The PDK used here is ASAP7 with modified .lib files: the timing, capacitance and power values were changed, while the .lef, .gds and wire RC files are unchanged. All results below are for the modified .lib, and differ from what the original PDK gives.

### config.mk
export PLATFORM = asap7
export DESIGN_NAME = fsm_mealy_sched
export DESIGN_NICKNAME = d
export VERILOG_FILES = /design/src/rtl/fsm_mealy_sched.sv
export SDC_FILE = /design/constraint.sdc
export NUM_CORES = 1
export LEC_CHECK = 0
export BC_NLDM_LIB_FILES = /design/modified/asap7sc7p5t_AO_RVT_FF_nldm_211120.lib /design/modified/asap7sc7p5t_INVBUF_RVT_FF_nldm_220122.lib /design/modified/asap7sc7p5t_OA_RVT_FF_nldm_211120.lib /design/modified/asap7sc7p5t_SIMPLE_RVT_FF_nldm_211120.lib /design/modified/asap7sc7p5t_SEQ_RVT_FF_nldm_220123.lib
export BUFFER_PORTS_ARGS = -buffer_cell BUFx4_ASAP7_75t_R
export CAP_MARGIN = 15
export CORE_ASPECT_RATIO = 0.7
export CORE_UTILIZATION = 60
export CORNER = BC
export CTS_CLUSTER_DIAMETER = 15
export DETAILED_ROUTE_END_ITERATION = 8
export GPL_TIMING_DRIVEN = 0
export PLACE_DENSITY = 0.86
export SYNTH_ARGS = -nofsm -noshare
export SYNTH_HDL_FRONTEND = slang
export SYNTH_SLANG_ARGS = --single-unit
### constraint.sdc
# times in ps, capacitances in fF
create_clock -name clk_i -period 617 [get_ports clk_i]
set_clock_uncertainty 20 [all_clocks]
set_input_delay 30.85 -clock clk_i [delete_from_list [all_inputs] [get_ports clk_i]]
set_output_delay 30.85 -clock clk_i [all_outputs]
set_load 2 [all_outputs]
### src/rtl/fsm_mealy_sched.sv
// fsm_mealy_sched: one "110" overlapping Mealy detector time-shared across
// four serial channels. Each channel keeps its own 2-bit detector state; a
// round-robin arbiter picks one eligible channel per cycle and only that
// channel's state advances. Detections are reported one cycle later as a
// registered pulse tagged with the channel index.
//
// Optional feature: define FSM_SCHED_CNT_EN to add four saturating CNT_W-bit
// per-channel match counters with a cnt_sel_i / cnt_value_o readout port.
module fsm_mealy_sched #(
    parameter int CNT_W = 8
) (
    input  logic             clk_i,
    input  logic             reset_i,
    input  logic [3:0]       in_valid_i,
    input  logic [3:0]       in_bit_i,
    output logic [3:0]       in_ready_o,
    input  logic [3:0]       ch_clear_i,
`ifdef FSM_SCHED_CNT_EN
    input  logic [1:0]       cnt_sel_i,
    output logic [CNT_W-1:0] cnt_value_o,
`endif
    output logic             detect_o,
    output logic [1:0]       detect_ch_o
);

    // Detector states: S0 idle, S1 seen "1", S2 seen "11".
    typedef enum logic [1:0] {
        S0 = 2'd0,
        S1 = 2'd1,
        S2 = 2'd2
    } detState_e;

    detState_e  chState_q [4];
    logic [1:0] ptr_q;
    logic       detect_q;
    logic [1:0] detectCh_q;

    logic [3:0] eligible;
    logic       grantValid_d;
    logic [1:0] grantIdx_d;
    logic [1:0] scanIdx;
    detState_e  curState;
    logic       curBit;
    detState_e  nextState_d;
    logic       match_d;

    assign eligible = in_valid_i & ~ch_clear_i;

    // Round-robin pick: first eligible channel at or after the pointer; nothing while in reset.
    always_comb begin
        grantValid_d = 1'b0;
        grantIdx_d   = 2'd0;
        scanIdx      = 2'd0;
        if (!reset_i) begin
            for (int k = 0; k < 4; k++) begin
                scanIdx = ptr_q + 2'(k);
                if (!grantValid_d && eligible[scanIdx]) begin
                    grantValid_d = 1'b1;
                    grantIdx_d   = scanIdx;
                end
            end
        end
    end

    assign in_ready_o = grantValid_d ? (4'b0001 << grantIdx_d) : 4'b0000;

    // Mealy next-state and match for the bit offered by the granted channel.
    always_comb begin
        curState    = chState_q[grantIdx_d];
        curBit      = in_bit_i[grantIdx_d];
        nextState_d = S0;
        match_d     = 1'b0;
        case (curState)
            S0: nextState_d = curBit ? S1 : S0;
            S1: nextState_d = curBit ? S2 : S0;
            S2: begin
                nextState_d = curBit ? S2 : S0;
                match_d     = ~curBit;
            end
            default: nextState_d = S0;
        endcase
    end

    // Saved channel states, arbitration pointer and the registered detect pulse.
    always_ff @(posedge clk_i) begin
        if (reset_i) begin
            for (int i = 0; i < 4; i++) begin
                chState_q[i] <= S0;
            end
            ptr_q      <= 2'd0;
            detect_q   <= 1'b0;
            detectCh_q <= 2'd0;
        end else begin
            for (int i = 0; i < 4; i++) begin
                if (ch_clear_i[i]) begin
                    chState_q[i] <= S0;
                end else if (grantValid_d && (grantIdx_d == 2'(i))) begin
                    chState_q[i] <= nextState_d;
                end
            end
            if (grantValid_d) begin
                ptr_q <= grantIdx_d + 2'd1;
            end
            detect_q   <= grantValid_d & match_d;
            detectCh_q <= (grantValid_d && match_d) ? grantIdx_d : 2'd0;
        end
    end

    assign detect_o    = detect_q;
    assign detect_ch_o = detectCh_q;

`ifdef FSM_SCHED_CNT_EN
    logic [CNT_W-1:0] cnt_q [4];

    // Per-channel match counters: bump alongside the detect pulse, saturate, clear with the channel.
    always_ff @(posedge clk_i) begin
        if (reset_i) begin
            for (int i = 0; i < 4; i++) begin
                cnt_q[i] <= '0;
            end
        end else begin
            for (int i = 0; i < 4; i++) begin
                if (ch_clear_i[i]) begin
                    cnt_q[i] <= '0;
                end else if (grantValid_d && match_d && (grantIdx_d == 2'(i))
                             && (cnt_q[i] != {CNT_W{1'b1}})) begin
                    cnt_q[i] <= cnt_q[i] + 1'b1;
                end
            end
        end
    end

    assign cnt_value_o = cnt_q[cnt_sel_i];
`else
    // Without counters, matches are only visible through detect_o / detect_ch_o.
`endif

endmodule
### asap7_excerpts/config.mk
# Excerpt of asap7/config.mk
# The design's config.mk overrides what is set with ?=.
export DONT_USE_CELLS          = *x1p*_ASAP7* *xp*_ASAP7*
export DONT_USE_CELLS          += SDF* ICG*
export MIN_ROUTING_LAYER       ?= M2
export MIN_CLK_ROUTING_LAYER   ?= M4
export MAX_ROUTING_LAYER       ?= M7
### asap7_excerpts/tech.lef
# Excerpt of asap7/lef/asap7_tech_1x_201209.lef
LAYER M2
  TYPE ROUTING ;
  DIRECTION HORIZONTAL ;
  WIDTH 0.018 ;
  PITCH 0.045 0.036 ;
END M2
LAYER M3
  TYPE ROUTING ;
  DIRECTION VERTICAL ;
  PITCH 0.036 ;
  WIDTH 0.018 ;
END M3
LAYER M4
  TYPE ROUTING ;
  DIRECTION HORIZONTAL ;
  PITCH 0.048 ;
  WIDTH 0.024 ;
END M4
LAYER M5
  TYPE ROUTING ;
  DIRECTION VERTICAL ;
  PITCH 0.048 ;
  WIDTH 0.024 ;
END M5
LAYER M6
  TYPE ROUTING ;
  DIRECTION HORIZONTAL ;
  PITCH 0.064 ;
  WIDTH 0.032 ;
END M6
LAYER M7
  TYPE ROUTING ;
  DIRECTION VERTICAL ;
  PITCH 0.064 ;
  WIDTH 0.032 ;
  TYPE ROUTING ;
  DIRECTION VERTICAL ;
END M7
# Excerpt of asap7/lef/asap7sc7p5t_28_R_1x_220121a.lef
SITE asap7sc7p5t
  CLASS CORE ;
  SIZE 0.054 BY 0.270 ;
END asap7sc7p5t
### asap7_excerpts/setRC.tcl
# Excerpt of asap7/setRC.tcl
# kohm/um and fF/um, for estimates until the routed wires are extracted.
set_layer_rc -layer M2 -resistance 4.62311E-02 -capacitance 1.84542E-01
set_layer_rc -layer M3 -resistance 3.63251E-02 -capacitance 1.53955E-01
set_layer_rc -layer M4 -resistance 2.03083E-02 -capacitance 1.89434E-01
set_layer_rc -layer M5 -resistance 1.93005E-02 -capacitance 1.71593E-01
set_layer_rc -layer M6 -resistance 1.18619E-02 -capacitance 1.76146E-01
set_layer_rc -layer M7 -resistance 1.25311E-02 -capacitance 1.47030E-01
set_wire_rc -signal -resistance 3.23151E-02 -capacitance 1.73323E-01
set_wire_rc -clock -resistance 5.13971E-02 -capacitance 1.44549E-01
### asap7_excerpts/modified/cells.lib
/* Modified .lib (not the original ASAP7 values) */
/* Excerpt of the modified library that the flow read. It holds, for a selection of cell families,
   the type with the most instances after synthesis of run 1. Some cells of the worst setup path
   after synthesis of run 1 are included. Some of that path's arcs have their delay table, with only
   the index points near the path's slews and loads. Where several tables fit an arc's edges, the
   slowest sets its delay; tables that set no delay on this path are left out. Further tables are
   examples, with their first few index points only. All files have the units and conditions of the
   first. Other cells, attributes and tables are omitted. */
/* /design/modified/asap7sc7p5t_AO_RVT_FF_nldm_211120.lib (modified) */
library (asap7sc7p5t_AO_RVT_FF_nldm_211120) {
  delay_model : table_lookup;
  capacitive_load_unit (1,ff);
  leakage_power_unit : "1pW";
  time_unit : "1ps";
  voltage_unit : "1V";
  input_threshold_pct_fall : 50;
  input_threshold_pct_rise : 50;
  nom_voltage : 0.77;
  output_threshold_pct_fall : 50;
  output_threshold_pct_rise : 50;
  slew_lower_threshold_pct_fall : 10;
  slew_lower_threshold_pct_rise : 10;
  slew_upper_threshold_pct_fall : 90;
  slew_upper_threshold_pct_rise : 90;
  lu_table_template (delay_template_7x7_x1) {
    variable_1 : input_net_transition;
    variable_2 : total_output_net_capacitance;
  }
  cell (AO21x1_ASAP7_75t_R) {
    area : 0.08748;
    leakage_power () {
      value : 170.591;
    }
    pin (Y) {
      direction : output;
      function : "(A1 * A2) + (B)";
    }
    pin (A1) {
      direction : input;
      capacitance : 0.502206;
    }
    pin (A2) {
      direction : input;
      capacitance : 0.51368;
    }
    pin (B) {
      direction : input;
      capacitance : 0.513915;
    }
  }
  cell (AO33x2_ASAP7_75t_R) {
    area : 0.1458;
    pin (Y) {
      direction : output;
      function : "(A1 * A2 * A3) + (B1 * B2 * B3)";
      timing () {
        related_pin : "A3";
        timing_sense : positive_unate;
        timing_type : combinational;
        when : "(A1 * A2 * B1 * B2 * !B3)";
        cell_fall (delay_template_7x7_x1) {
          index_1 ("10, 20");
          index_2 ("1.44, 2.88, 5.76");
          values ( \
            "61.2761, 67.1412, 76.4923", \
            "65.8991, 71.7678, 81.0382" \
          );
        }
      }
    }
    pin (A1) {
      direction : input;
      capacitance : 0.44214;
    }
    pin (A2) {
      direction : input;
      capacitance : 0.389991;
    }
    pin (A3) {
      direction : input;
      capacitance : 0.417058;
    }
    pin (B1) {
      direction : input;
      capacitance : 0.469282;
    }
    pin (B2) {
      direction : input;
      capacitance : 0.422085;
    }
    pin (B3) {
      direction : input;
      capacitance : 0.439404;
    }
  }
}
/* /design/modified/asap7sc7p5t_INVBUF_RVT_FF_nldm_220122.lib (modified) */
library (asap7sc7p5t_INVBUF_RVT_FF_nldm_211120) {
  lu_table_template (delay_template_7x7_x1) {
    variable_1 : input_net_transition;
    variable_2 : total_output_net_capacitance;
  }
  power_lut_template (power_template_7x7_x1) {
    variable_1 : input_transition_time;
    variable_2 : total_output_net_capacitance;
  }
  cell (BUFx2_ASAP7_75t_R) {
    area : 0.0729;
    leakage_power () {
      value : 195.702;
    }
    pin (Y) {
      direction : output;
      function : "A";
    }
    pin (A) {
      direction : input;
      capacitance : 0.703991;
    }
  }
  cell (BUFx3_ASAP7_75t_R) {
    area : 0.08748;
    pin (Y) {
      direction : output;
      function : "A";
      timing () {
        related_pin : "A";
        timing_sense : positive_unate;
        timing_type : combinational;
        cell_fall (delay_template_7x7_x1) {
          index_1 ("10, 20");
          index_2 ("1.44, 2.88, 5.76");
          values ( \
            "19.167, 21.4071, 25.1735", \
            "23.4542, 25.689, 29.4624" \
          );
        }
      }
    }
    pin (A) {
      direction : input;
      capacitance : 0.846086;
    }
  }
  cell (INVx1_ASAP7_75t_R) {
    area : 0.04374;
    leakage_power () {
      value : 47.9458;
    }
    pin (Y) {
      direction : output;
      function : "!A";
      timing () {
        related_pin : "A";
        timing_sense : negative_unate;
        timing_type : combinational;
        cell_rise (delay_template_7x7_x1) {
          index_1 ("5, 10");
          index_2 ("0.72, 1.44, 2.88");
          values ( \
            "5.5599, 7.67398, 11.8137", \
            "7.14212, 9.4742, 13.5953" \
          );
        }
      }
      internal_power () {
        related_pin : "A";
        rise_power (power_template_7x7_x1) {
          index_1 ("5, 10");
          index_2 ("0.72, 1.44");
          values ( \
            "0.148308, 0.152744", \
            "0.142795, 0.145465" \
          );
        }
      }
    }
    pin (A) {
      direction : input;
      capacitance : 0.587996;
    }
  }
}
/* /design/modified/asap7sc7p5t_OA_RVT_FF_nldm_211120.lib (modified) */
library (asap7sc7p5t_OA_RVT_FF_nldm_211120) {
  lu_table_template (delay_template_7x7_x1) {
    variable_1 : input_net_transition;
    variable_2 : total_output_net_capacitance;
  }
  power_lut_template (power_template_7x7_x1) {
    variable_1 : input_transition_time;
    variable_2 : total_output_net_capacitance;
  }
  cell (OA211x2_ASAP7_75t_R) {
    area : 0.11664;
    leakage_power () {
      value : 185.68;
    }
    pin (Y) {
      direction : output;
      function : "(A1 * B * C) + (A2 * B * C)";
      internal_power () {
        related_pin : "C";
        when : "(!A1 * A2 * B)";
        rise_power (power_template_7x7_x1) {
          index_1 ("5, 10");
          index_2 ("1.44, 2.88");
          values ( \
            "0.28057, 0.287905", \
            "0.277968, 0.285055" \
          );
        }
      }
    }
    pin (A1) {
      direction : input;
      capacitance : 0.427521;
    }
    pin (A2) {
      direction : input;
      capacitance : 0.450631;
    }
    pin (B) {
      direction : input;
      capacitance : 0.345243;
    }
    pin (C) {
      direction : input;
      capacitance : 0.353336;
    }
  }
  cell (OAI21x1_ASAP7_75t_R) {
    area : 0.11664;
    pin (Y) {
      direction : output;
      function : "(!A1 * !A2) + (!B)";
      timing () {
        related_pin : "B";
        timing_sense : negative_unate;
        timing_type : combinational;
        when : "(!A1 * A2)";
        cell_fall (delay_template_7x7_x1) {
          index_1 ("20, 40, 80");
          index_2 ("2.88, 5.76");
          values ( \
            "20.4128, 28.3908", \
            "25.9385, 35.9377", \
            "32.9778, 45.8986" \
          );
        }
      }
    }
    pin (A1) {
      direction : input;
      capacitance : 0.978976;
    }
    pin (A2) {
      direction : input;
      capacitance : 0.852347;
    }
    pin (B) {
      direction : input;
      capacitance : 1.08932;
    }
  }
}
/* /design/modified/asap7sc7p5t_SIMPLE_RVT_FF_nldm_211120.lib (modified) */
library (asap7sc7p5t_SIMPLE_RVT_FF_nldm_250407) {
  lu_table_template (delay_template_7x7) {
    variable_1 : input_net_transition;
    variable_2 : total_output_net_capacitance;
  }
  cell (AND2x2_ASAP7_75t_R) {
    area : 0.08748;
    cell_leakage_power : 143.482;
    leakage_power () {
      value : 143.482;
    }
    pin (Y) {
      direction : output;
      function : "(A * B)";
      timing () {
        related_pin : "A";
        timing_sense : positive_unate;
        timing_type : combinational;
        cell_rise (delay_template_7x7) {
          index_1 ("5, 10");
          index_2 ("1.44, 2.88, 5.76");
          values ( \
            "18.6179, 21.8059, 27.3051", \
            "19.8606, 23.0455, 28.5375" \
          );
        }
      }
    }
    pin (A) {
      direction : input;
      capacitance : 0.62208;
    }
    pin (B) {
      direction : input;
      capacitance : 0.634712;
    }
  }
  cell (NAND2x1_ASAP7_75t_R) {
    area : 0.08748;
    cell_leakage_power : 169.413;
    leakage_power () {
      value : 169.413;
    }
    pin (Y) {
      direction : output;
      function : "(!A) + (!B)";
      timing () {
        related_pin : "A";
        timing_sense : negative_unate;
        timing_type : combinational;
        cell_rise (delay_template_7x7) {
          index_1 ("5, 10, 20");
          index_2 ("0.72, 1.44, 2.88");
          values ( \
            "9.30593, 11.7086, 16.3792", \
            "11.2728, 13.6898, 18.3922", \
            "14.7532, 17.6291, 22.5168" \
          );
        }
      }
    }
    pin (A) {
      direction : input;
      capacitance : 1.03582;
    }
    pin (B) {
      direction : input;
      capacitance : 1.03733;
    }
  }
  cell (NOR2x1_ASAP7_75t_R) {
    area : 0.08748;
    cell_leakage_power : 61.011;
    leakage_power () {
      value : 61.011;
    }
    pin (Y) {
      direction : output;
      function : "(!A * !B)";
      timing () {
        related_pin : "A";
        timing_sense : negative_unate;
        timing_type : combinational;
        cell_rise (delay_template_7x7) {
          index_1 ("5, 10");
          index_2 ("0.72, 1.44, 2.88");
          values ( \
            "11.2577, 14.392, 20.5223", \
            "13.2798, 16.5141, 22.6751" \
          );
        }
      }
    }
    pin (A) {
      direction : input;
      capacitance : 0.91513;
    }
    pin (B) {
      direction : input;
      capacitance : 0.92752;
    }
  }
  cell (OR3x1_ASAP7_75t_R) {
    area : 0.08748;
    cell_leakage_power : 149.982;
    leakage_power () {
      value : 149.982;
    }
    pin (Y) {
      direction : output;
      function : "(A) + (B) + (C)";
      timing () {
        related_pin : "A";
        timing_sense : positive_unate;
        timing_type : combinational;
        cell_rise (delay_template_7x7) {
          index_1 ("5, 10");
          index_2 ("0.72, 1.44, 2.88");
          values ( \
            "11.3835, 13.7554, 18.201", \
            "12.9871, 15.362, 19.8162" \
          );
        }
      }
    }
    pin (A) {
      direction : input;
      capacitance : 0.555641;
    }
    pin (B) {
      direction : input;
      capacitance : 0.521209;
    }
    pin (C) {
      direction : input;
      capacitance : 0.549328;
    }
  }
  cell (XOR2x2_ASAP7_75t_R) {
    area : 0.16038;
    cell_leakage_power : 331.212;
    leakage_power () {
      value : 331.212;
    }
    pin (Y) {
      direction : output;
      function : "(A * !B) + (!A * B)";
      timing () {
        related_pin : "A";
        timing_sense : non_unate;
        timing_type : combinational;
        cell_rise (delay_template_7x7) {
          index_1 ("5, 10, 20");
          index_2 ("1.44, 2.88");
          values ( \
            "45.2988, 50.3686", \
            "48.1763, 53.2541", \
            "53.1806, 58.2626" \
          );
        }
      }
    }
    pin (A) {
      direction : input;
      capacitance : 1.0257;
    }
    pin (B) {
      direction : input;
      capacitance : 1.11419;
    }
  }
}
/* /design/modified/asap7sc7p5t_SEQ_RVT_FF_nldm_220123.lib (modified) */
library (asap7sc7p5t_SEQ_RVT_FF_nldm_220123) {
  lu_table_template (delay_template_7x7) {
    variable_1 : input_net_transition;
    variable_2 : total_output_net_capacitance;
  }
  power_lut_template (passive_power_template_7x1) {
    variable_1 : input_transition_time;
  }
  cell (DFFHQNx1_ASAP7_75t_R) {
    area : 0.2916;
    leakage_power () {
      value : 212.484;
    }
    pin (QN) {
      direction : output;
      function : "IQN";
      timing () {
        related_pin : "CLK";
        timing_sense : non_unate;
        timing_type : rising_edge;
        cell_fall (delay_template_7x7) {
          index_1 ("5, 10");
          index_2 ("1.44, 2.88, 5.76");
          values ( \
            "51.8941, 60.27, 73.117", \
            "54.1098, 62.4877, 75.3333" \
          );
        }
      }
    }
    pin (CLK) {
      direction : input;
      capacitance : 0.438488;
      internal_power () {
        when : "(!D * !QN)";
        fall_power (passive_power_template_7x1) {
          index_1 ("5, 10");
          values ( \
            "0.817531, 0.810932" \
          );
        }
      }
    }
    pin (D) {
      direction : input;
      capacitance : 0.521934;
    }
    ff (IQN,IQNN) {
      clocked_on : "CLK";
      next_state : "!D";
    }
  }
}
The following results are with the modified .lib, not the original.
; ---- Cells and area after synthesis of run 1, for the excerpt's cell types
[synth_cells_by_type]
columns = cell_type, n, total_area_um2
row1 = INVx1, 17, 0.744
row2 = DFFHQNx1, 13, 3.791
row3 = OA211x2, 8, 0.933
row4 = OR3x1, 7, 0.612
row5 = AND2x2, 6, 0.525
row6 = AO21x1, 6, 0.525
row7 = NAND2x1, 6, 0.525
row8 = NOR2x1, 6, 0.525
row9 = BUFx2, 5, 0.364
row10 = OAI21x1, 4, 0.467
row11 = XOR2x2, 2, 0.321
row12 = AO33x2, 1, 0.146
row13 = BUFx3, 1, 0.087
row14 = other types (18), 41, 5.322
row15 = all cells, 123, 14.886

; ---- Worst setup path after synthesis of run 1, arc by arc
; Ideal clock, no wire load.
[synth_path_start]
path_type = register to register
launch_clk_at_ps = 0.0
[synth_path_arcs]
columns = cell_type, pins, edge_in_out, input_transition_ps, fanout, load_cap_fF, cell_delay_ps, out_arrival_ps
row1 = DFFHQNx1, CLK->QN, rise->fall, 0.0, 6, 4.87, 66.9, 66.9
row2 = AO32x1, A1->Y, fall->fall, 49.4, 2, 1.92, 59.9, 126.9
row3 = AOI21x1, A2->Y, fall->rise, 28.4, 6, 2.82, 35.0, 161.9
row4 = OAI21x1, B->Y, rise->fall, 52.7, 10, 5.00, 36.2, 198.1
row5 = AO21x2, A2->Y, fall->fall, 47.5, 4, 3.15, 58.1, 256.2
row6 = OA21x2, A2->Y, fall->fall, 25.7, 3, 1.21, 29.8, 285.9
row7 = AO33x2, A3->Y, fall->fall, 10.7, 1, 0.85, 59.2, 345.1
row8 = BUFx3, A->Y, fall->fall, 18.9, 1, 0.52, 21.5, 366.6
[synth_capture]
arrival_time_ps = 366.6
required_ps = 586.1
slack_ps = 219.4

The following results are with the modified .lib, not the original.
==> impl_metrics.prom, run 1 <==
# TYPE chip_impl_metric gauge
chip_impl_info{name="status",value="finished, final reports clean"} 1
chip_impl_metric{name="timing.final.crit_share",unit=""} 0.692
chip_impl_metric{name="floorplan.core_area",unit="um2"} 23.8
chip_impl_metric{name="final_core_utilization",unit=""} 0.758
chip_impl_metric{name="fin_area",unit="um2"} 18.1
chip_impl_metric{name="count_of_cell_types_in_the_netlist",unit=""} 31
chip_impl_metric{name="die_width",unit="um"} 7.95
chip_impl_metric{name="clock_sinks",unit=""} 13
chip_impl_metric{name="cellPowerDensity",unit="nW/um2"} 5590
chip_impl_metric{name="drt-pass1-iter-count",unit=""} 2
chip_impl_info{name="cts_tree",value="built"} 1
chip_impl_info{name="cpMaxStageDelayCell",value="DFFHQNx1"} 1
chip_impl_metric{name="finish.net_count",unit=""} 162
chip_impl_info{name="critPathTopFamily",value="compound AO/OA/AOI/OAI gates"} 1
chip_impl_metric{name="slew_headroom",unit=""} 0.749
chip_impl_metric{name="cap_violations",unit=""} 0
chip_impl_metric{name="insertion_delay",unit="ps"} 44
chip_impl_metric{name="hpwlAfterDp",unit="um"} 245
chip_impl_info{name="hold_class",value="primary input to flip-flop"} 1
chip_impl_metric{name="fin_crit",unit="ps"} 427
chip_impl_metric{name="synth.top_cell.area_share",unit=""} 0.255
chip_impl_metric{name="post_placement_setup_slack",unit="ps"} 192
chip_impl_metric{name="num_rows",unit=""} 15
chip_impl_metric{name="vdd_drop_max",unit="mV"} 2.85
chip_impl_metric{name="post_route_cells_drive_above_1_share",unit=""} 0.442
chip_impl_metric{name="ctsResizeCount",unit=""} 0
chip_impl_metric{name="drc_errors",unit=""} 0
chip_impl_metric{name="totalWireLength",unit="um"} 309
chip_impl_info{name="grt_setup_unrepaired",value="false"} 1
chip_impl_metric{name="grt.total_usage",unit=""} 0.0832
chip_impl_metric{name="synth.avg_cell_area",unit="um2"} 0.121
chip_impl_info{name="crit_start",value="ptr_q[0]$_SDFFE_PP0P_"} 1
chip_impl_metric{name="wire_length_of_the_first_global_routing_pass",unit="um"} 495
chip_impl_info{name="cp_cell_sequence",value="AO32x1 > AOI21x1 > OAI21x1 > AO21x2 > OA21x2 > AO33x2 > BUFx3"} 1
chip_impl_metric{name="drt-vias-per-instance",unit=""} 7.38
chip_impl_metric{name="num_io_pins",unit=""} 21
chip_impl_metric{name="setup_tns",unit="ps"} 0
chip_impl_metric{name="timing.final.max_slew_violations",unit=""} 0
chip_impl_metric{name="final.setup.worst_slack",unit="ps"} 190
chip_impl_metric{name="timing_worst_slew_pin_value",unit="ps"} 80.3
chip_impl_metric{name="design.die.area",unit="um2"} 49.0
chip_impl_metric{name="critical_path.n_buffers_inverters",unit=""} 1
chip_impl_metric{name="drt_iter0_markers",unit=""} 33
chip_impl_metric{name="worst_ep_arrival_time",unit="ps"} 455
chip_impl_info{name="netlist_top_cells_area",value="DFFHQNx1, AO31x2, OA211x2"} 1
chip_impl_metric{name="grt_max_degree",unit=""} 11
chip_impl_metric{name="cp_data_required_time",unit="ps"} 645
chip_impl_metric{name="postCtsSetupRepairBufs",unit=""} 0
chip_impl_metric{name="dpl-instance-area",unit="um2"} 17.8
chip_impl_metric{name="clock_path_buffers",unit=""} 2
chip_impl_metric{name="max_freq",unit="GHz"} 2.34
chip_impl_metric{name="vias",unit=""} 1306
chip_impl_metric{name="number_of_hold_violations_in_the_final_report",unit=""} 0
chip_impl_metric{name="synthCells",unit=""} 123
chip_impl_metric{name="drtAntennaViolNets",unit=""} 0
chip_impl_metric{name="p_leak",unit="nW"} 20.8
chip_impl_metric{name="vias_in_the_first_global_route",unit=""} 1137
chip_impl_metric{name="crit_path_max_fanout",unit=""} 10
chip_impl_metric{name="ys_seq_elements",unit=""} 13
chip_impl_metric{name="setup_violations",unit=""} 0
chip_impl_metric{name="synth_async_sr_flop_share",unit=""} 0
chip_impl_metric{name="holdWs",unit="ps"} 13.6
chip_impl_info{name="setup.worst_path.start_class",value="flip-flop"} 1
chip_impl_metric{name="antenna-diode-count",unit=""} 0
chip_impl_metric{name="dieHeight",unit="um"} 6.17
chip_impl_metric{name="yosys_warnings",unit=""} 1
chip_impl_metric{name="syn_to_final_growth",unit="%"} 21.4
chip_impl_info{name="synth_top_cells_by_count",value="INVx1, DFFHQNx1, OA211x2"} 1
chip_impl_metric{name="routabilityCongestion",unit=""} 0.501
chip_impl_info{name="ctsRootBufferMaster",value="BUFx2"} 1
chip_impl_metric{name="initial_core_util",unit=""} 0.624
chip_impl_metric{name="htreeDepth",unit=""} 1
chip_impl_metric{name="synth_cell_area",unit="um2"} 14.9
chip_impl_metric{name="slowest_delay",unit="ps"} 80
chip_impl_metric{name="wl_per_cell",unit="um"} 1.75
chip_impl_metric{name="synthesized_netlist_net_count",unit=""} 137
chip_impl_info{name="hp-start",value="ch_clear_i[0]"} 1
chip_impl_info{name="synth_most_common_cell",value="INVx1"} 1
chip_impl_metric{name="seq_total_area_yosys",unit=""} 0.255
chip_impl_info{name="critical_path.reg2reg.startpoint",value="ptr_q[0]$_SDFFE_PP0P_"} 1
chip_impl_metric{name="cts_buffers",unit=""} 3
chip_impl_metric{name="globalRouteOverflowTotal",unit=""} 0
chip_impl_info{name="post-synth-top-area-cell",value="DFFHQNx1"} 1
chip_impl_metric{name="clk_transition_reported_paths",unit="ps"} 23
chip_impl_metric{name="sum_of_internal_switching_and_leakage_power",unit="mW"} 0.101
chip_impl_info{name="dominantRegCellSynth",value="DFFHQNx1"} 1
chip_impl_metric{name="worst_reg2reg_setup_slack",unit="ps"} 190
chip_impl_metric{name="postCtsHoldBufs",unit=""} 0
chip_impl_metric{name="final_cell_count_no_fill",unit=""} 177
chip_impl_metric{name="buffer_ports.inserted",unit=""} 20
chip_impl_metric{name="numPlacedInstances",unit=""} 173
chip_impl_info{name="crit_path_end_kind",value="flip-flop"} 1
chip_impl_info{name="timing_worst_setup_path_type",value="flip-flop to flip-flop"} 1
-- worst register-to-register path, stage delays in order (launching register included) --
cell	delay (ps)
DFFHQNx1	80
AO32x1	64
AOI21x1	41
OAI21x1	45
AO21x2	64
OA21x2	34
AO33x2	62
BUFx3	22
-- cell families after synthesis --
family          Yosys count  synth area share
xor+xnor                  3            0.0333
buf+inv                  25            0.0881
flops                    13             0.255
simple gates             39             0.240
compound gates           43             0.384
-- report_power, final --
part / switching [mW] / internal, mW
combinational: 0.0217 / 0.0225
sequential: 0.00278 / 0.0401
clock: 0.00960 / 0.00437
total: 0.0341 / 0.0669
-- cell usage in the layout (no fill, tap or decap) --
| cell type | count |
|---|---|
| NOR2x1 | 6 |
| OR2x2 | 2 |
| DFFHQNx1 | 13 |
| AO22x1 | 2 |
| AND4x1 | 3 |
| NAND2x1 | 6 |
| OA21x2 | 4 |
| AO32x1 | 3 |
| OAI21x1 | 4 |
| AND2x2 | 6 |
| BUFx3 | 1 |
| AO21x2 | 1 |
| AOI21x1 | 2 |
| AND4x2 | 1 |
| AO22x2 | 1 |
| AO221x1 | 3 |
| AO33x2 | 1 |
| OR3x4 | 2 |
| OA211x2 | 8 |
| AO21x1 | 6 |
| BUFx2 | 8 |
| OR3x1 | 7 |
| AOI22x1 | 1 |
| AND3x1 | 6 |
| INVx1 | 18 |
| XNOR2x1 | 1 |
| INVx2 | 2 |
| BUFx4 | 20 |
| AO31x2 | 5 |
| OA31x2 | 1 |
| XOR2x2 | 2 |
| AOI211x1 | 1 |
-- cell type report --
type / count / area (um2)
Multi-Input combinational cell: 85 / 9.78
Fill cell: 119 / 5.77
Sequential cell: 13 / 3.79
Timing Repair Buffer: 20 / 2.04
Tap cell: 30 / 0.875
Inverter: 19 / 0.860
Buffer: 6 / 0.452
Clock buffer: 3 / 0.219
Clock inverter: 1 / 0.0437
-- registers in the layout, summed over array words and instances, names as in the netlist --
| name | count |
|---|---|
| detect_o | 1 |
| chState_q | 8 |
| detect_ch_o | 2 |
| ptr_q | 2 |
-- layer usage --
layer,global-route usage,routed length (um),vias to the layer above
M3,0.163,142,119
M4,0.0347,44,16
M2,0.192,113,681
M6,0,0,0
M7,0,0,-
M5,0.0151,8,0
M1,-,-,490
-- path summary, 6_finish.rpt --
kind                                   end  depth (start not counted)
min reg2reg  chState_q[2][1]$_SDFFCE_PN0P_                          3
max reg2reg  chState_q[2][0]$_SDFFCE_PN0P_                          7
min          chState_q[0][1]$_SDFFCE_PN0P_                          4
max          chState_q[2][0]$_SDFFCE_PN0P_                          7
Power figures use the tool's default switching activity.
==> inputs of run 2 (changes only) <==
--- a/config.mk
+++ b/config.mk
@@ -5,16 +5,17 @@
 export SDC_FILE = /design/constraint.sdc
 export NUM_CORES = 1
 export LEC_CHECK = 0
+export ABC_AREA = 1
 export BC_NLDM_LIB_FILES = /design/modified/asap7sc7p5t_AO_RVT_FF_nldm_211120.lib /design/modified/asap7sc7p5t_INVBUF_RVT_FF_nldm_220122.lib /design/modified/asap7sc7p5t_OA_RVT_FF_nldm_211120.lib /design/modified/asap7sc7p5t_SIMPLE_RVT_FF_nldm_211120.lib /design/modified/asap7sc7p5t_SEQ_RVT_FF_nldm_220123.lib
 export BUFFER_PORTS_ARGS = -buffer_cell BUFx4_ASAP7_75t_R
 export CAP_MARGIN = 15
 export CORE_ASPECT_RATIO = 0.7
-export CORE_UTILIZATION = 60
+export CORE_UTILIZATION = 57
 export CORNER = BC
 export CTS_CLUSTER_DIAMETER = 15
 export DETAILED_ROUTE_END_ITERATION = 8
 export GPL_TIMING_DRIVEN = 0
-export PLACE_DENSITY = 0.86
+export PLACE_DENSITY = 0.81
 export SYNTH_ARGS = -nofsm -noshare
 export SYNTH_HDL_FRONTEND = slang
 export SYNTH_SLANG_ARGS = --single-unit
==> constraint.sdc (replaced) <==
# times in ps, capacitances in fF
create_clock -name clk_i -period 430 [get_ports clk_i]
set_clock_uncertainty 20 [all_clocks]
set_input_delay 21.5 -clock clk_i [delete_from_list [all_inputs] [get_ports clk_i]]
set_output_delay 21.5 -clock clk_i [all_outputs]
set_load 2 [all_outputs]
The following results are with the modified .lib, not the original.
==> run 2 against run 1 <==
- combinational power grew to 9.2 times the previous value
- synthesized cell count grew 25%
- worst hold slack lost 10 ps
- die area grew 20%
- highest routed layer unchanged
- via count grew 7.2%
- clock-buffer cell count grew 1
- worst setup slack lost 170 ps
- final cell count grew 31%
- largest power group unchanged
- sequential power grew 110%
- first-iteration DRC count shrank 36%
- power grew to 5.2 times the previous value
- critical endpoint is now in_ready_o[3]
- clock power grew 78%
==> impl_metrics.prom, run 2 <==
# TYPE chip_impl_metric gauge
chip_impl_info{name="status",value="finished, final reports clean"} 1
chip_impl_metric{name="worst_reg2reg_setup_slack",unit="ps"} 17
chip_impl_metric{name="synth_async_sr_flop_share",unit=""} 0
chip_impl_info{name="dominantRegCellSynth",value="DFFHQNx1"} 1
chip_impl_metric{name="ys_seq_elements",unit=""} 13
chip_impl_metric{name="htreeDepth",unit=""} 1
chip_impl_info{name="synth_top_cells_by_count",value="INVx1, OAI21x1, NAND2x1"} 1
chip_impl_metric{name="crit_path_max_fanout",unit=""} 7
chip_impl_metric{name="area_of_the_multi_input_gates",unit="um2"} 12.1
chip_impl_info{name="r2r-end",value="chState_q[2][0]$_SDFFCE_PN0P_"} 1
chip_impl_metric{name="fillers",unit=""} 155
chip_impl_metric{name="number_of_hold_violations_in_the_final_report",unit=""} 0
chip_impl_info{name="hp-start",value="reset_i"} 1
chip_impl_metric{name="clk_transition_reported_paths",unit="ps"} 24
chip_impl_metric{name="cap_violations",unit=""} 0
chip_impl_metric{name="synth.top_cell.area_share",unit=""} 0.210
chip_impl_metric{name="synth_cell_area",unit="um2"} 18.1
chip_impl_info{name="timing_worst_setup_path_type",value="flip-flop to primary output"} 1
chip_impl_metric{name="final.setup.worst_slack",unit="ps"} 16.2
chip_impl_metric{name="drt-vias-per-instance",unit=""} 6.03
chip_impl_metric{name="total_length_of_routed_m4_wires",unit="um"} 30
chip_impl_metric{name="clock_sinks",unit=""} 13
chip_impl_info{name="hold_class",value="primary input to flip-flop"} 1
chip_impl_metric{name="yosys_warnings",unit=""} 1
chip_impl_metric{name="setup_violations",unit=""} 0
chip_impl_metric{name="count_of_cell_types_in_the_netlist",unit=""} 21
chip_impl_metric{name="synthCells",unit=""} 154
chip_impl_metric{name="totalWireLength",unit="um"} 351
chip_impl_metric{name="drt-pass1-iter-count",unit=""} 2
chip_impl_metric{name="cellPowerDensity",unit="nW/um2"} 22500
chip_impl_metric{name="wl_per_cell",unit="um"} 1.51
chip_impl_metric{name="vias",unit=""} 1400
chip_impl_metric{name="largest_register_ffs",unit=""} 8
chip_impl_metric{name="timing.final.crit_share",unit=""} 0.962
chip_impl_metric{name="setup_tns",unit="ps"} 0
chip_impl_metric{name="floorplan.core_area",unit="um2"} 30.7
chip_impl_info{name="synth_most_common_cell",value="INVx1"} 1
chip_impl_metric{name="synth.avg_cell_area",unit="um2"} 0.117
chip_impl_metric{name="syn_to_final_growth",unit="%"} 28.2
chip_impl_metric{name="fin_area",unit="um2"} 23.2
chip_impl_info{name="hold-path-endpoint",value="chState_q[3][1]$_SDFFCE_PN0P_"} 1
chip_impl_metric{name="ff_latch_area",unit="um2"} 3.81
chip_impl_metric{name="timing_worst_slew_pin_value",unit="ps"} 71.4
chip_impl_metric{name="seq_total_area_yosys",unit=""} 0.210
chip_impl_metric{name="wire_length_of_the_first_global_routing_pass",unit="um"} 583
chip_impl_metric{name="wirelength_m2",unit="um"} 145
chip_impl_info{name="critical_path.reg2reg.startpoint",value="ptr_q[0]$_SDFFE_PP0P_"} 1
chip_impl_metric{name="insertion_delay",unit="ps"} 46
chip_impl_metric{name="grt.total_usage",unit=""} 0.0794
chip_impl_info{name="crit_path_end_kind",value="primary output"} 1
chip_impl_metric{name="dpl-instance-area",unit="um2"} 21.1
chip_impl_metric{name="globalRouteOverflowTotal",unit=""} 0
chip_impl_metric{name="vdd_drop_max",unit="mV"} 4.04
chip_impl_metric{name="max_freq",unit="GHz"} 2.42
chip_impl_info{name="mostFrequentLayoutCell",value="INVx1"} 1
chip_impl_metric{name="buffer_ports.inserted",unit=""} 20
chip_impl_metric{name="routabilityCongestion",unit=""} 0.480
chip_impl_metric{name="fin_crit",unit="ps"} 414
chip_impl_info{name="setup.worst_path.start_class",value="flip-flop"} 1
chip_impl_metric{name="p_leak",unit="nW"} 29.2
chip_impl_metric{name="clock_path_buffers",unit=""} 2
chip_impl_metric{name="design.die.area",unit="um2"} 58.6
chip_impl_metric{name="vias_in_the_first_global_route",unit=""} 1313
chip_impl_metric{name="hold_path_depth",unit=""} 4
chip_impl_metric{name="post_placement_setup_slack",unit="ps"} 21.6
chip_impl_metric{name="initial_core_util",unit=""} 0.589
chip_impl_metric{name="post_route_cells_drive_above_1_share",unit=""} 0.374
chip_impl_info{name="registers.top_by_ff_count",value="chState_q"} 1
chip_impl_info{name="cts_tree",value="built"} 1
chip_impl_info{name="netlist_top_cells_area",value="DFFHQNx1, OAI21x1, NAND3x1"} 1
chip_impl_metric{name="drc_errors",unit=""} 0
chip_impl_metric{name="die_width",unit="um"} 8.73
chip_impl_metric{name="timing.final.max_slew_violations",unit=""} 0
chip_impl_metric{name="drt_iter0_markers",unit=""} 21
chip_impl_info{name="post-synth-top-area-cell",value="DFFHQNx1"} 1
chip_impl_metric{name="synthesized_netlist_net_count",unit=""} 168
chip_impl_metric{name="drtAntennaViolNets",unit=""} 0
chip_impl_metric{name="worst_ep_arrival_time",unit="ps"} 372
chip_impl_metric{name="slew_headroom",unit=""} 0.777
chip_impl_info{name="ctsRootBufferMaster",value="BUFx2"} 1
chip_impl_metric{name="detailroute.wirelength.m3",unit="um"} 163
chip_impl_info{name="grt_setup_unrepaired",value="false"} 1
chip_impl_metric{name="cts_buffers",unit=""} 3
chip_impl_metric{name="num_rows",unit=""} 17
chip_impl_metric{name="num_io_pins",unit=""} 21
chip_impl_metric{name="dieHeight",unit="um"} 6.71
chip_impl_info{name="layout_common_cells",value="INVx1, OAI21x1, BUFx4"} 1
chip_impl_metric{name="worstRegToRegCells",unit=""} 16
chip_impl_metric{name="finish.net_count",unit=""} 213
chip_impl_metric{name="grt_max_degree",unit=""} 11
chip_impl_metric{name="cp_data_required_time",unit="ps"} 389
chip_impl_metric{name="hpwlAfterDp",unit="um"} 276
chip_impl_metric{name="antenna-diode-count",unit=""} 0
==> run 2: cell types whose count changed in the layout (fill, tap and decap cells not counted), moves of 7 or more <==
cell / change
NAND2x1: +11
INVx1: +14
BUFx3: +7
OR4x1: +10
OA211x2: -8
NAND2x2: +11
BUFx2: +7
OAI21x1: +27
NAND3x1: +16
==> run 2: where the power goes <==
part           internal [mW]  leakage [nW]  switching [mW]
logic                  0.149          25.7           0.258
clock network        0.00923         0.489          0.0157
registers             0.0812          3.04         0.00916
==> run 2: through the flow <==
step            util  hold slack [ps]  instances  power (mW)
2_1_floorplan      -             6.17        154       0.425
3_3_place_gp   0.687             33.3        208       0.463
3_5_place_dp   0.687             34.3        208       0.469
4_1_cts        0.731             2.30        225       0.500
5_1_grt        0.755             3.40        232       0.541
6_report       0.755             3.58        232       0.522
==> run 2: cell families (layout without fill, tap and decap cells) <==
kind of cell | after synthesis | in the layout | share of synthesized area
simple gates | 68 | 68 | 0.464
compound gates | 31 | 31 | 0.200
buf+inv | 42 | 86 | 0.127
flops | 13 | 13 | 0.210
==> run 2: metal layers <==
layer / up-vias / share of wire / global-route usage
M7: - / 0 / 0
M4: 14 / 0.085 / 0.0294
M3: 67 / 0.46 / 0.146
M2: 738 / 0.41 / 0.186
M5: 0 / 0.028 / 0.0267
M6: 0 / 0 / 0
M1: 581 / - / -
==> run 2: layout make-up <==
class	count	area share
multi-input cells	99	0.523
plain buffers	2	0.0126
well taps	34	0.0427
clock buffers	4	0.0145
repair buffers	40	0.157
inverters	40	0.0867
flip-flops and latches	13	0.164
==> run 2: timing repair <==
action                                  CTS  global route
hold buffers                             11             0
pin swaps                                 2            10
hold endpoints to repair                  9             0
setup buffers                             2             6
gates resized for setup                   1             4
cloned                                    0             1
endpoints found under the setup margin    4             2
==> run 2: how the worst max path moves through the flow <==
stage                                      from                             to  slack, ps  cells after the start
after global routing      ptr_q[0]$_SDFFE_PP0P_                  in_ready_o[3]          2                     13
after detailed placement  ptr_q[1]$_SDFFE_PP0P_  chState_q[0][0]$_SDFFCE_PN0P_         22                     15
after CTS                 ptr_q[0]$_SDFFE_PP0P_                  in_ready_o[0]         11                     12
after floorplan           ptr_q[1]$_SDFFE_PP0P_  chState_q[0][0]$_SDFFCE_PN0P_         46                     15
after global placement    ptr_q[1]$_SDFFE_PP0P_  chState_q[0][0]$_SDFFCE_PN0P_         27                     15
final                     ptr_q[0]$_SDFFE_PP0P_                  in_ready_o[3]         16                     13
==> run 2: worst max-delay path, stage by stage (launching register included) <==
cell      delay (ps)
DFFHQNx1          66
BUFx6f            32
INVx8             10
OAI21x1           20
NAND2x2           21
NAND2x2           16
INVx3             10
NAND2x1            9
NOR2x1            20
NOR2x2            21
NOR2x2            29
INVx3             13
NOR2x2            18
BUFx4             32
==> inputs of run 3 (changes only) <==
--- a/config.mk
+++ b/config.mk
@@ -10,12 +10,12 @@
 export BUFFER_PORTS_ARGS = -buffer_cell BUFx4_ASAP7_75t_R
 export CAP_MARGIN = 15
 export CORE_ASPECT_RATIO = 0.7
-export CORE_UTILIZATION = 57
+export CORE_UTILIZATION = 45
 export CORNER = BC
 export CTS_CLUSTER_DIAMETER = 15
 export DETAILED_ROUTE_END_ITERATION = 8
 export GPL_TIMING_DRIVEN = 0
-export PLACE_DENSITY = 0.81
+export PLACE_DENSITY = 0.67
 export SYNTH_ARGS = -nofsm -noshare
 export SYNTH_HDL_FRONTEND = slang
 export SYNTH_SLANG_ARGS = --single-unit
The following results are with the modified .lib, not the original.
==> run 3 against run 2 <==
- first-iteration DRC count down 33%
- via count down 2.8%
- power shrank 0.52%
- flip-flop and latch count unchanged
- critical path depth is 1 lower
- largest cell class unchanged
- worst hold slack lost 2.4 ps
- wire length is 6.6% lower
- final cell count increased by 1.3%
- non-clock buffer count is 1 lower
- global-route usage shrank 1.6 points
==> impl_metrics.prom, run 3 (synthesis gave the netlist of run 2 again) <==
# TYPE chip_impl_metric gauge
chip_impl_info{name="ctsRootBufferMaster",value="BUFx2"} 1
chip_impl_metric{name="buffer_ports.inserted",unit=""} 20
chip_impl_metric{name="cp_data_required_time",unit="ps"} 389
chip_impl_metric{name="post_placement_setup_slack",unit="ps"} 24.5
chip_impl_metric{name="clock_sinks",unit=""} 13
chip_impl_metric{name="fin_crit",unit="ps"} 414
chip_impl_metric{name="timing_worst_slew_pin_value",unit="ps"} 68.8
chip_impl_info{name="cts_tree",value="built"} 1
chip_impl_info{name="registers.top_by_ff_count",value="chState_q"} 1
chip_impl_metric{name="wl_per_cell",unit="um"} 1.40
chip_impl_metric{name="vias",unit=""} 1361
chip_impl_metric{name="fin_area",unit="um2"} 23.2
chip_impl_metric{name="final.setup.worst_slack",unit="ps"} 16.0
chip_impl_metric{name="area_of_the_multi_input_gates",unit="um2"} 12.1
chip_impl_metric{name="ff_latch_area",unit="um2"} 3.81
chip_impl_metric{name="drt_iter0_markers",unit=""} 14
chip_impl_metric{name="final_core_utilization",unit=""} 0.604
chip_impl_metric{name="grt.total_usage",unit=""} 0.0639
chip_impl_info{name="timing_worst_setup_path_type",value="flip-flop to primary output"} 1
chip_impl_metric{name="grt_max_degree",unit=""} 11
chip_impl_metric{name="design.die.area",unit="um2"} 70.0
chip_impl_metric{name="dpl-instance-area",unit="um2"} 21.2
chip_impl_metric{name="cellPowerDensity",unit="nW/um2"} 22300
chip_impl_metric{name="drtAntennaViolNets",unit=""} 0
chip_impl_metric{name="timing.final.max_slew_violations",unit=""} 0
chip_impl_metric{name="antenna-diode-count",unit=""} 0
chip_impl_metric{name="internal-power",unit="mW"} 0.240
chip_impl_info{name="crit_top_cell",value="OAI21x1"} 1
chip_impl_info{name="grt_setup_unrepaired",value="false"} 1
chip_impl_metric{name="insertion_delay",unit="ps"} 45
chip_impl_metric{name="cts_buffers",unit=""} 3
chip_impl_metric{name="initial_core_util",unit=""} 0.470
chip_impl_metric{name="routabilityCongestion",unit=""} 0.484
chip_impl_metric{name="floorplan.core_area",unit="um2"} 38.5
chip_impl_metric{name="slew_headroom",unit=""} 0.785
chip_impl_info{name="cp_cell_sequence",value="BUFx6f > INVx8 > OAI21x1 > NAND2x2 > BUFx3 > OAI21x1 > NAND2x1 > OAI21x1 > OAI21x1 > BUFx6f > NOR2x2 > BUFx4"} 1
chip_impl_metric{name="sum_of_internal_switching_and_leakage_power",unit="mW"} 0.519
chip_impl_metric{name="num_io_pins",unit=""} 21
chip_impl_info{name="mostFrequentLayoutCell",value="INVx1"} 1
chip_impl_metric{name="htreeDepth",unit=""} 1
chip_impl_info{name="setup.worst_path.start_class",value="flip-flop"} 1
chip_impl_metric{name="post_route_cells_drive_above_1_share",unit=""} 0.371
chip_impl_metric{name="largest_register_ffs",unit=""} 8
chip_impl_metric{name="setup_violations",unit=""} 0
chip_impl_metric{name="clock_path_buffers",unit=""} 2
chip_impl_metric{name="clock_power_share",unit=""} 0.047
chip_impl_info{name="status",value="finished, final reports clean"} 1
chip_impl_metric{name="number_of_hold_violations_in_the_final_report",unit=""} 0
chip_impl_metric{name="slowest_delay",unit="ps"} 66
chip_impl_metric{name="drt-pass1-iter-count",unit=""} 2
chip_impl_metric{name="combinationalPowerShare",unit=""} 0.779
chip_impl_metric{name="syn_to_final_growth",unit="%"} 28.4
chip_impl_metric{name="dieHeight",unit="um"} 7.31
chip_impl_metric{name="crit_path_max_fanout",unit=""} 9
chip_impl_metric{name="hpwlAfterDp",unit="um"} 270
chip_impl_metric{name="worst_ep_arrival_time",unit="ps"} 372
chip_impl_metric{name="globalRouteOverflowTotal",unit=""} 0
chip_impl_metric{name="wire_length_of_the_first_global_routing_pass",unit="um"} 562
chip_impl_metric{name="max_freq",unit="GHz"} 2.42
chip_impl_metric{name="finish.net_count",unit=""} 212
chip_impl_metric{name="vdd_drop_max",unit="mV"} 4.90
chip_impl_metric{name="vias_in_the_first_global_route",unit=""} 1263
chip_impl_metric{name="num_rows",unit=""} 19
chip_impl_info{name="critPathTopFamily",value="buffers and inverters"} 1
chip_impl_metric{name="drt-vias-per-instance",unit=""} 5.79
chip_impl_metric{name="critical_path.n_buffers_inverters",unit=""} 5
chip_impl_info{name="cpMaxStageDelayCell",value="DFFHQNx1"} 1
chip_impl_metric{name="die_width",unit="um"} 9.58
chip_impl_metric{name="clk_transition_reported_paths",unit="ps"} 25
chip_impl_info{name="crit_path_end_kind",value="primary output"} 1
chip_impl_metric{name="totalWireLength",unit="um"} 328
chip_impl_metric{name="sequentialPowerShare",unit=""} 0.174
chip_impl_metric{name="netSwitchingFraction",unit=""} 0.538
chip_impl_metric{name="fillers",unit=""} 207
chip_impl_metric{name="drc_errors",unit=""} 0
chip_impl_metric{name="cap_violations",unit=""} 0
chip_impl_info{name="layout_common_cells",value="INVx1, OAI21x1, BUFx4"} 1
chip_impl_metric{name="power.net_switching",unit="mW"} 0.280
chip_impl_info{name="hold_class",value="primary input to flip-flop"} 1
chip_impl_metric{name="setup_tns",unit="ps"} 0
chip_impl_metric{name="timing.final.crit_share",unit=""} 0.963
chip_impl_metric{name="p_leak",unit="nW"} 29.1
[run 3: worst reg2reg max path: stages (launching register included)]
cell      delay (ps)
DFFHQNx1          67
BUFx6f            29
INVx8             12
OAI21x1           13
NAND2x2           17
NAND2x2           22
INVx2              7
OAI21x1           16
INVx2              7
OAI21x1           19
BUFx3             35
INVx4             16
NAND3x1           17
NAND3x1           21
NAND2x2           21
NAND2x2           13
OR2x6             25
OAI21x1           12
[run 3: path summary, 6_finish.rpt]
kind,startpoint,to,slack (ps),cells after the start
worst min-delay path,ch_clear_i[0],chState_q[0][0]$_SDFFCE_PN0P_,1,4
worst max-delay path,ptr_q[0]$_SDFFE_PP0P_,in_ready_o[2],16,12
worst max register to register,ptr_q[0]$_SDFFE_PP0P_,chState_q[2][0]$_SDFFCE_PN0P_,25,17
worst min register to register,chState_q[1][1]$_SDFFCE_PN0P_,chState_q[1][1]$_SDFFCE_PN0P_,40,2
[run 3: power groups by stage]
stage	clock (mW)	sequential, mW	combinational, mW
floorplan	0	0.0908	0.334
global placement	0	0.0916	0.373
global route	0.0264	0.0911	0.426
detailed placement	0	0.0916	0.376
CTS	0.0252	0.0897	0.384
finish	0.0246	0.0902	0.405
[run 3: what timing repair did]
item / CTS / global route
endpoints found under the hold margin: 9 / 0
pin swaps: 2 / 8
setup endpoints to repair: 4 / 1
hold buffers: 9 / 0
setup buffers: 2 / 7
gates cloned: 0 / 1
resized for setup: 1 / 3
[run 3: final cells by class]
class,instances,share of cell area
repair buffers,39,0.154
flip-flops and latches,13,0.164
multi-input cells,99,0.522
plain buffers,2,0.0125
clock buffers,4,0.0144
inverters,40,0.0859
well taps,38,0.0477
[run 3: per-layer routing]
metal	share of wire	up-vias	wire length (um)	GRT usage
M1	-	579	-	-
M2	0.45	712	147	0.153
M3	0.45	58	146	0.116
M4	0.076	12	25	0.0294
M5	0.027	0	9	0.0143
M6	0	0	0	0
M7	0	-	0	0
[run 3: metrics by stage]
| step | hold slack [ps] | instances |
|---|---|---|
| final | 1.15 | 235 |
| after global routing | 0.252 | 235 |
| after CTS | 0.711 | 227 |
| after detailed placement | 34.1 | 212 |
| after global placement | 33.4 | 212 |
| after floorplan | 6.17 | 154 |
